$ cat src/rtl/stack_xfer_seq_if.sv
// Byte-wide memory bus between the stack sequencer (master) and the memory
// interface (slave).
//   mem_req   : transaction request, held until mem_ack
//   mem_we    : 1=write, 0=read; valid while mem_req
//   mem_addr  : byte address (the current stack pointer during a transfer)
//   mem_wdata : write byte
//   mem_rdata : read byte, valid in the cycle mem_ack=1
//   mem_ack   : completes the transfer; may arrive in the same cycle as mem_req
interface stack_xfer_seq_if;
  logic        mem_req;
  logic        mem_we;
  logic [15:0] mem_addr;
  logic [7:0]  mem_wdata;
  logic [7:0]  mem_rdata;
  logic        mem_ack;

  modport master (
    output mem_req, mem_we, mem_addr, mem_wdata,
    input  mem_rdata, mem_ack
  );

  modport slave (
    input  mem_req, mem_we, mem_addr, mem_wdata,
    output mem_rdata, mem_ack
  );
endinterface

$ cat src/rtl/stack_xfer_seq.sv
// Stack transfer sequencer: runs the two-byte memory traffic of a 16-bit PUSH
// or POP at the current stack pointer and pulses sp_incr/sp_decr back to the
// stack-pointer owner. SP itself lives outside this block.
//   clock, reset        : clock and synchronous active-high reset
//   push_req, pop_req   : start requests, sampled only in IDLE (push wins)
//   push_data           : word to push, captured on accept
//   sp                  : current stack pointer from the SP owner
//   sp_incr, sp_decr    : one-cycle SP adjust pulses
//   pop_data            : last popped word, updated byte-wise per ack
//   busy, done, error   : status; done/error are one-cycle pulses
//   bus                 : memory bus master
//
// state   | meaning
// IDLE    | waiting for push_req / pop_req
// P_DEC1  | SP-1 before the high byte
// P_WR_HI | write data[15:8] at SP, wait for ack
// P_DEC2  | SP-1 before the low byte
// P_WR_LO | write data[7:0] at SP, wait for ack
// R_RD_LO | read low byte at SP, wait for ack
// R_INC1  | SP+1 after the low byte
// R_RD_HI | read high byte at SP, wait for ack
// R_INC2  | SP+1 after the high byte
// FIN     | done pulse, back to IDLE
module stack_xfer_seq #(
  parameter int TIMEOUT = 0
) (
  input  logic               clock,
  input  logic               reset,
  input  logic               push_req,
  input  logic               pop_req,
  input  logic [15:0]        push_data,
  input  logic [15:0]        sp,
  output logic               sp_incr,
  output logic               sp_decr,
  output logic [15:0]        pop_data,
  output logic               busy,
  output logic               done,
  output logic               error,
  stack_xfer_seq_if.master   bus
);

  typedef enum logic [3:0] {
    IDLE, P_DEC1, P_WR_HI, P_DEC2, P_WR_LO,
    R_RD_LO, R_INC1, R_RD_HI, R_INC2, FIN
  } state_t;

  localparam int WDW = (TIMEOUT > 1) ? $clog2(TIMEOUT + 1) : 1;

  state_t         state;
  state_t         nxt;
  logic [15:0]    data_q;
  logic [WDW-1:0] wd_cnt;
  logic           xfer;
  logic           abort;

  assign xfer  = state inside {P_WR_HI, P_WR_LO, R_RD_LO, R_RD_HI};
  // wd_cnt counts wait cycles already spent; this cycle is the TIMEOUT-th
  assign abort = (TIMEOUT > 0) && xfer && !bus.mem_ack &&
                 (wd_cnt == WDW'(TIMEOUT - 1));

  // mem_req is only ever high in a transfer state, so it doubles as the
  // address enable
  assign bus.mem_addr = bus.mem_req ? sp : 16'h0000;

  always_comb begin
    nxt = state;
    case (state)
      IDLE: begin
        if (push_req)     nxt = P_DEC1;
        else if (pop_req) nxt = R_RD_LO;
      end
      P_DEC1:  nxt = P_WR_HI;
      P_WR_HI: if (bus.mem_ack) nxt = P_DEC2;
      P_DEC2:  nxt = P_WR_LO;
      P_WR_LO: if (bus.mem_ack) nxt = FIN;
      R_RD_LO: if (bus.mem_ack) nxt = R_INC1;
      R_INC1:  nxt = R_RD_HI;
      R_RD_HI: if (bus.mem_ack) nxt = R_INC2;
      R_INC2:  nxt = FIN;
      FIN:     nxt = IDLE;
      default: nxt = IDLE;
    endcase
    if (abort) nxt = IDLE;
  end

  // Outputs are registered from the next state so they line up with it.
  always_ff @(posedge clock) begin
    if (reset) begin
      state         <= IDLE;
      data_q        <= '0;
      wd_cnt        <= '0;
      pop_data      <= '0;
      sp_incr       <= 1'b0;
      sp_decr       <= 1'b0;
      busy          <= 1'b0;
      done          <= 1'b0;
      error         <= 1'b0;
      bus.mem_req   <= 1'b0;
      bus.mem_we    <= 1'b0;
      bus.mem_wdata <= '0;
    end else begin
      state <= nxt;
      if (state == IDLE && push_req) data_q <= push_data;
      if (bus.mem_ack && state == R_RD_LO) pop_data[7:0]  <= bus.mem_rdata;
      if (bus.mem_ack && state == R_RD_HI) pop_data[15:8] <= bus.mem_rdata;
      // cleared outside transfers, so each transfer state starts at zero
      wd_cnt <= (xfer && !bus.mem_ack && !abort) ? wd_cnt + 1'b1 : '0;

      sp_decr     <= nxt inside {P_DEC1, P_DEC2};
      sp_incr     <= nxt inside {R_INC1, R_INC2};
      bus.mem_req <= nxt inside {P_WR_HI, P_WR_LO, R_RD_LO, R_RD_HI};
      bus.mem_we  <= nxt inside {P_WR_HI, P_WR_LO};
      if (nxt == P_WR_HI)      bus.mem_wdata <= data_q[15:8];
      else if (nxt == P_WR_LO) bus.mem_wdata <= data_q[7:0];
      else                     bus.mem_wdata <= '0;
      busy  <= (nxt != IDLE);
      done  <= (nxt == FIN);
      error <= abort;
    end
  end

endmodule

$ cat src/flat_wrapper.sv
// flat-port wrapper written by rule: the top's interface ports become plain ports
module stack_xfer_seq_flat 
#(
  parameter int TIMEOUT = 0
)
  (clock, reset, push_req, pop_req, push_data, sp, sp_incr, sp_decr, pop_data, busy, done, error, bus_mem_req, bus_mem_we, bus_mem_addr, bus_mem_wdata, bus_mem_rdata, bus_mem_ack);
  stack_xfer_seq_if bus_i ();
  input  logic clock;
  input  logic reset;
  input  logic push_req;
  input  logic pop_req;
  input  logic [15:0] push_data;
  input  logic [15:0] sp;
  output logic sp_incr;
  output logic sp_decr;
  output logic [15:0] pop_data;
  output logic busy;
  output logic done;
  output logic error;
  output wire logic [$bits(bus_i.mem_req)-1:0] bus_mem_req;
  output wire logic [$bits(bus_i.mem_we)-1:0] bus_mem_we;
  output wire logic [$bits(bus_i.mem_addr)-1:0] bus_mem_addr;
  output wire logic [$bits(bus_i.mem_wdata)-1:0] bus_mem_wdata;
  input wire logic [$bits(bus_i.mem_rdata)-1:0] bus_mem_rdata;
  input wire logic [$bits(bus_i.mem_ack)-1:0] bus_mem_ack;
  assign bus_mem_req = bus_i.mem_req;
  assign bus_mem_we = bus_i.mem_we;
  assign bus_mem_addr = bus_i.mem_addr;
  assign bus_mem_wdata = bus_i.mem_wdata;
  assign bus_i.mem_rdata = bus_mem_rdata;
  assign bus_i.mem_ack = bus_mem_ack;
  stack_xfer_seq #(.TIMEOUT(TIMEOUT)) u_core (.clock(clock), .reset(reset), .push_req(push_req), .pop_req(pop_req), .push_data(push_data), .sp(sp), .sp_incr(sp_incr), .sp_decr(sp_decr), .pop_data(pop_data), .busy(busy), .done(done), .error(error), .bus(bus_i));
endmodule
$ cat config.mk
export PLATFORM = asap7
export DESIGN_NAME = stack_xfer_seq_flat
export DESIGN_NICKNAME = d
export VERILOG_FILES = /design/src/rtl/stack_xfer_seq_if.sv /design/src/rtl/stack_xfer_seq.sv /design/src/flat_wrapper.sv
export SDC_FILE = /design/constraint.sdc
export NUM_CORES = 1
export LEC_CHECK = 0
export BUFFER_PORTS_ARGS = -buffer_cell BUFx2_ASAP7_75t_R
export CAP_MARGIN = 20
export CORE_ASPECT_RATIO = 0.5
export CORE_MARGIN = 1
export CORE_UTILIZATION = 52
export CORNER = BC
export DETAILED_ROUTE_END_ITERATION = 12
export PLACE_DENSITY = 0.8
export RECOVER_POWER = 25
export SYNTH_ARGS = -nofsm -noshare
export SYNTH_HDL_FRONTEND = slang
export SYNTH_SLANG_ARGS = --single-unit
export TNS_END_PERCENT = 5
$ cat constraint.sdc
# times in ps, capacitances in fF
create_clock -name clock -period 445 [get_ports clock]
set_clock_uncertainty 5 [all_clocks]
set_input_delay 22.25 -clock clock [delete_from_list [all_inputs] [get_ports clock]]
set_output_delay 22.25 -clock clock [all_outputs]
set_load 5 [all_outputs]
==> results of run 1 <==
[cells in the mapped netlist]
cell type	count
NOR2x1	5
AOI211x1	1
BUFx3	4
BUFx4f	1
BUFx2	9
AND3x1	3
DFFHQNx1	50
OAI22x1	8
NAND2x1	37
OA31x2	1
AND2x2	20
XOR2x1	2
OR5x1	1
AND4x1	2
NAND2x2	2
NAND3x1	1
BUFx6f	4
TIELOx1	1
AO211x2	1
OR4x1	3
INVx1	38
AO32x1	2
OA211x2	33
OR2x2	2
NOR3x1	2
INVx3	1
AO21x1	1
OR3x1	6
AOI21x1	1
[report_power, final]
| group | switching (mW) | internal [mW] | leakage [nW] |
|---|---|---|---|
| logic | 0.149 | 0.122 | 16.4 |
| clock network | 0.0609 | 0.0327 | 0.605 |
| registers | 0.0343 | 0.230 | 8.16 |
[cells by family (layout without fill, tap and decap cells)]
group | after synthesis | count (layout) | synth area share (%)
buffers and inverters | 57 | 164 | 10.7
flip-flops | 50 | 50 | 45.2
other | 1 | 1 | 0.136
AO/OA/AOI/OAI | 48 | 48 | 18.8
XOR/XNOR | 2 | 2 | 1.08
AND/OR/NAND/NOR | 84 | 84 | 24.1
[per-layer routing]
metal | part of all wire [%] | up-vias
M7 | 0 | -
M6 | 0 | 0
M5 | 5.9 | 0
M4 | 9.6 | 44
M3 | 43 | 142
M2 | 41 | 1198
M1 | - | 995
[cells in the final DEF, fill, tap and decap left out]
cell / instances
AND2x2: 20
AND3x1: 3
AND4x1: 2
AO211x2: 1
AO21x1: 1
AO32x1: 2
AOI211x1: 1
AOI21x1: 1
BUFx2: 117
BUFx4: 5
CKINVDCx5p33: 1
DFFHQNx1: 50
INVx1: 38
INVx3: 2
INVx5: 1
NAND2x1: 37
NAND2x2: 2
NAND3x1: 1
NOR2x1: 5
NOR3x1: 2
OA211x2: 33
OA31x2: 1
OAI22x1: 8
OR2x2: 2
OR3x1: 6
OR4x1: 3
OR5x1: 1
TIELOx1: 1
XOR2x1: 2
[worst max-delay path: cells and delay by family, from the launching register on]
family / cells / cell delay, ps
flip-flops: 1 / 66
AND/OR/NAND/NOR: 3 / 135
AO/OA/AOI/OAI: 1 / 23
[how the worst min path moves through the flow]
stage                     startpoint                      end  slack (ps)  depth (start not counted)
floorplan               push_data[0]         u_core.data_q[0]          28                          1
global placement    u_core.data_q[6]  u_core.bus.mem_wdata[6]          32                          1
detailed placement  u_core.data_q[3]  u_core.bus.mem_wdata[3]          32                          1
CTS                    push_data[12]        u_core.data_q[12]           2                          3
global route           push_data[15]        u_core.data_q[15]           1                          3
finish                 push_data[12]        u_core.data_q[12]           2                          3
[flip-flops by register name (all words and copies together) (netlist names)]
register,count
u_core.data_q,16
u_core.pop_data,16
u_core.bus.mem_wdata,8
u_core.state,4
u_core.bus.mem_req,1
u_core.bus.mem_we,1
u_core.busy,1
u_core.done,1
u_core.sp_decr,1
u_core.sp_incr,1
[cell type report]
class	count	area, um2	area share, %
multi-input cells	134	14.2	34.4
inverters	39	1.74	4.20
tie cells	1	0.0437	0.106
repair buffers	117	8.53	20.7
well taps	40	1.17	2.83
clock inverters	3	0.496	1.20
flip-flops and latches	50	14.6	35.3
clock buffers	5	0.510	1.24
[what timing repair did]
action	in CTS	in global routing
endpoints found under the hold margin	38	0
setup endpoints to repair	0	0
hold buffers	27	0
[metrics by stage]
step / cells / util [%] / setup WS, ps
final: 389 / 69.0 / 194
after global routing: 389 / 69.0 / 184
after CTS: 389 / 69.0 / 199
after detailed placement: 354 / 64.1 / 201
after global placement: 354 / 64.1 / 206
after floorplan: 242 / - / 247
==> impl_results.md, run 1 <==
* Status: complete, no violations
* Syn avg cell area at 0.133 um2
* Final min period at 251 ps
* Final Hold Fails at 0
* Core area at 59.8 um2
* Final Max Slew Viols at 0
* Largest cells by area after synthesis: DFFHQNx1 45%, OA211x2 12%, NAND2x1 10%
* Inserted Clock Buffers at 5
* Antenna Nets Post-Route at 0
* CP max stage delay at 88 ps
* Busiest grt layer: M2
* R2R Setup Slk at 194 ps
* Unrepaired setup endpoints after global routing: false
* CTS sink count at 50
* CTS H-tree lvls at 2
* Die Ht at 7.57 um
* Fillers at 300
* Iteration-0 DRC Markers at 87
* Io pins at 92
* CTS tree: done
* M4 WL at 60 um
* Type of origin of the critical path: register
* Grt M2 use at 17.5%
* Yosys reg bits at 50
* Reg2reg start: u_core.state[2]
* Relative slew slack at 38.9%
* Nets at 393
* Total Wirelength at 627 um
* Crit share post-route at 56.3%
* Hold_ws at 1.76 ps
* Crit Path Category: reg -> reg
* Grt M4 use at 3.00%
* Postcts setup bufs at 0
* Clk pin slew, worst setup/hold paths at 24 ps
* Capture point of the critical path: u_core.data_q[15]
* Critical path capture point type: register
* Routed length per instance at 1.61 um
* GRT Total Usage at 7.81%
* MaxCap Viol Count at 0
* FF-to-FF path depth at 4
* CTS Root Cell: BUFx4
* Peak Freq at 3990 MHz
* Fin area at 41.3 um2
* Net Count, Synth at 287
* CP arrival at 282 ps
* Critical Path Start: u_core.state[2]
* Mapped Area at 32.3 um2
* Ant diodes at 0
* Post-DP HPWL at 457 um
* M3 usage at 14.6%
* YS warnings at 1
* Worst Path Required at 476 ps
* Synthesized instance count at 242
* Slew @ Worst Pin at 196 ps
* Worst-Skew Late Latency at 44 ps
* Post-synthesis cell type count at 29
* PwrDens at 15200 nW/um2
* Power Total at 0.629 mW
* DRC at 0
* Share of layout cells above drive strength 1 at 53.0%
* Fin Setup TNS at 0 ps
* VDD IR-drop max at 8070 uV
* Register area share after synthesis at 45.2%
* Largest net degree at the start of global routing at 35
* Clk buf depth at 2
* M3 wire length at 270 um
* Vias in the first global route at 2357
* Crit-path slowest cell: OR3x1
* First-pass GRT wire length at 1040 um
* M2 WL at 259 um
* Die footprint at 99.5 um2
* Grt total ovfl at 0
* Die X-Extent at 13.1 um
* FP Rows at 20
* P&R area growth vs syn at 27.9%
* # port buffers at 90
* Crit path top cell by count: NAND2x1
* Worst Hold Class: in -> reg
* Post-CTS resize count at 0
* Worst reg2reg endpoint: u_core.data_q[15]
* Initial Util at 54.0%
* Max FO, Critical Path at 32
* Vias at 2379
* DR vias/cell at 6.12
* CP cell instances: NAND2x1 > OR3x1 > NAND2x1 > OA211x2
* Leakage power total at 25.1 nW
* Yosys top cell by area: DFFHQNx1
* Post-synth top area share at 45.2%
* Final RePlAce weighted congestion at 0.525
* Post-DP Area at 38.3 um2
* First drt pass iteration count at 2
* Final setup viols at 0
(Power assumes the default switching activity.)
==> run 2, diff against run 1 <==
Settings changed: CORE_UTILIZATION 52 to 46, PLACE_DENSITY 0.8 to 0.75.
Clock period 445 ps to 210 ps, I/O delays scaled along.
==> run 2 against run 1 <==
  * Die area increased by 10%
  * Maximum frequency increased by 19%
  * Setup slack got worse by 190 ps
  * Routed wire length increased by 8.9%
  * Critical path depth increased by 2
  * Clock power increased by 110%
  * Clock-buffer cell count unchanged
  * Via count increased by 8.8%
  * Register-to-register slack got worse by 190 ps
  * The flow now finishes with violations (setup timing)
  * Non-clock buffer count increased by 36
  * Cell area increased by 7.7%
==> impl_results.md, run 2 (synthesis gave the netlist of run 1 again) <==
* FP Rows at 21 (was 20)
* Routed length per instance at 1.60 um (was 1.61 um)
* Critical Path Start: u_core.state[1] (was u_core.state[2])
* First-pass GRT wire length at 1120 um (was 1040 um)
* Leakage power total at 28.2 nW (was 25.1 nW)
* Crit share post-route at 100% (was 56.3%)
* Reg2reg start: u_core.state[1] (was u_core.state[2])
* Die footprint at 110 um2 (was 99.5 um2)
* Post-DP HPWL at 501 um (was 457 um)
* Worst Path Required at 236 ps (was 476 ps)
* Crit Path Category: reg -> reg (unchanged)
* Final setup viols at 1 (was 0)
* Fin Setup TNS at -0.134 ps (was 0 ps)
* Die Ht at 7.92 um (was 7.57 um)
* DP Worst Slack at 0.617 ps (was 201 ps)
* Initial Util at 48.4% (was 54.0%)
* Largest regs: u_core.data_q: 16 flops, u_core.pop_data: 16 flops, u_core.bus.mem_wdata: 8 flops (unchanged)
* Grt total ovfl at 0 (unchanged)
* DR vias/cell at 6.06 (was 6.12)
* Worst-Skew Late Latency at 44 ps (about the same)
* Peak Freq at 4760 MHz (was 3990 MHz)
* DRC at 0 (unchanged)
* Vias in the first global route at 2592 (was 2357)
* Vias at 2588 (was 2379)
* HP Start: reset (was push_data[12])
* CP arrival at 237 ps (was 282 ps)
* Power Total at 1.38 mW (was 0.629 mW)
* Antenna Nets Post-Route at 0 (unchanged)
* Final Max Slew Viols at 0 (unchanged)
* Clk buf depth at 2 (unchanged)
* Commonest non-fill, non-tap cell in the layout: BUFx2 (unchanged)
* MaxCap Viol Count at 0 (unchanged)
* Clk pin slew, worst setup/hold paths at 22 ps (was 24 ps)
* Nets at 429 (was 393)
* Max FO, Critical Path at 9 (was 32)
* First drt pass iteration count at 3 (was 2)
* GRT Total Usage at 7.79% (was 7.81%)
* # port buffers at 90 (unchanged)
* PnR worst setup slack at -0.134 ps (was 194 ps)
* Most frequent cells in the layout: 141 x BUFx2, 48 x DFFHQNx1, 38 x INVx1 (was 117 x BUFx2, 50 x DFFHQNx1, 38 x INVx1)
* FF-to-FF path depth at 6 (was 4)
* Die X-Extent at 13.8 um (was 13.1 um)
* Status: finished, violations left (was complete, no violations)
* Hold Path Sink: u_core.done (was u_core.data_q[12])
* R2R Setup Slk at -0.1 ps (was 194 ps)
* CTS tree: done (unchanged)
* CTS H-tree lvls at 2 (unchanged)
* Relative slew slack at 78.3% (was 38.9%)
* Final Hold Fails at 0 (unchanged)
* Total Wirelength at 683 um (was 627 um)
* Inserted Clock Buffers at 5 (unchanged)
* Worst Hold Depth at 4 (was 3)
* Violated checks: setup timing
* CTS Root Cell: BUFx4 (unchanged)
* Final min period at 210 ps (was 251 ps)
* Iteration-0 DRC Markers at 78 (was 87)
* Core area at 66.7 um2 (was 59.8 um2)
* Type of origin of the critical path: register (unchanged)
* CTS sink count at 50 (unchanged)
* Share of layout cells above drive strength 1 at 57.9% (was 53.0%)
* Largest net degree at the start of global routing at 33 (was 35)
* PwrDens at 31100 nW/um2 (was 15200 nW/um2)
* Ant diodes at 0 (unchanged)
* Io pins at 92 (unchanged)
* Unrepaired setup endpoints after global routing: true (was false)
* Worst Hold Class: in -> reg (unchanged)
* Slew @ Worst Pin at 69.4 ps (was 196 ps)
* Critical path capture point type: register (unchanged)
* VDD IR-drop max at 10300 uV (was 8070 uV)
* Final RePlAce weighted congestion at 0.561 (was 0.525)
* Worst reg2reg endpoint: u_core.bus.mem_wdata[3] (was u_core.data_q[15])
* P&R area growth vs syn at 37.7% (was 27.9%)
==> run 2: worst max path at each step <==
| stage | to | slack (ps) | cells after the start |
|---|---|---|---|
| final | u_core.bus.mem_wdata[3] | -0.1 | 6 |
| after CTS | u_core.bus.mem_wdata[2] | 0.02 | 6 |
| after floorplan | u_core.pop_data[14] | 12 | 8 |
| after global placement | u_core.bus.mem_wdata[6] | 4 | 6 |
| after detailed placement | u_core.bus.mem_wdata[2] | 0.6 | 6 |
| after global routing | u_core.bus.mem_wdata[2] | -3 | 6 |
==> run 2: area by class of cell <==
type | instances | area (um2)
clock inverters | 3 | 0.496
well taps | 42 | 1.22
fillers | 336 | 22.3
tie cells | 1 | 0.0437
repair buffers | 153 | 11.6
inverters | 39 | 1.74
flip-flops and latches | 50 | 14.6
clock buffers | 5 | 0.510
multi-input cells | 134 | 14.2
==> run 2: per-stage QoR <==
step / instance area (um2) / hold slack [ps] / utilization, % / std cells
2_1_floorplan: 32.3 / 16.6 / - / 242
3_3_place_gp: 39.5 / 23.6 / 59.1 / 366
3_5_place_dp: 39.5 / 24.2 / 59.1 / 366
4_1_cts: 44.3 / 1.97 / 66.4 / 426
5_1_grt: 44.5 / 0.758 / 66.6 / 427
6_report: 44.5 / 1.56 / 66.6 / 427
==> run 2: per-layer routing <==
metal | up-vias | routed length, um | share of wire, % | track usage (%)
M1 | 1068 | - | - | -
M2 | 1324 | 256 | 37 | 16.1
M3 | 151 | 307 | 45 | 15.7
M4 | 45 | 73 | 11 | 3.34
M5 | 0 | 45 | 6.6 | 3.04
M6 | 0 | 0 | 0 | 0
M7 | - | 0 | 0 | 0
==> run 2: worst max-delay path, stage by stage, from the launching register on <==
cell,delay (ps)
DFFHQNx2,56
XOR2x1,23
OR4x1,26
OA211x2,31
OR3x1,23
BUFx6f,18
OAI22x1,12
==> run 2: repair_timing <==
item                                    4_1_cts  5_1_grt
cloned                                        0        0
gates resized for setup                       2        0
hold endpoints to repair                     40        0
endpoints found under the setup margin        7        8
pin swaps                                     2        0
hold buffers                                 51        0
setup buffers                                 1        1
==> run 2: power by group <==
group	internal, mW	switching [mW]	total [mW]
clock network	0.0692	0.131	0.201
logic	0.289	0.344	0.634
registers	0.490	0.0583	0.548
total	0.848	0.534	1.38
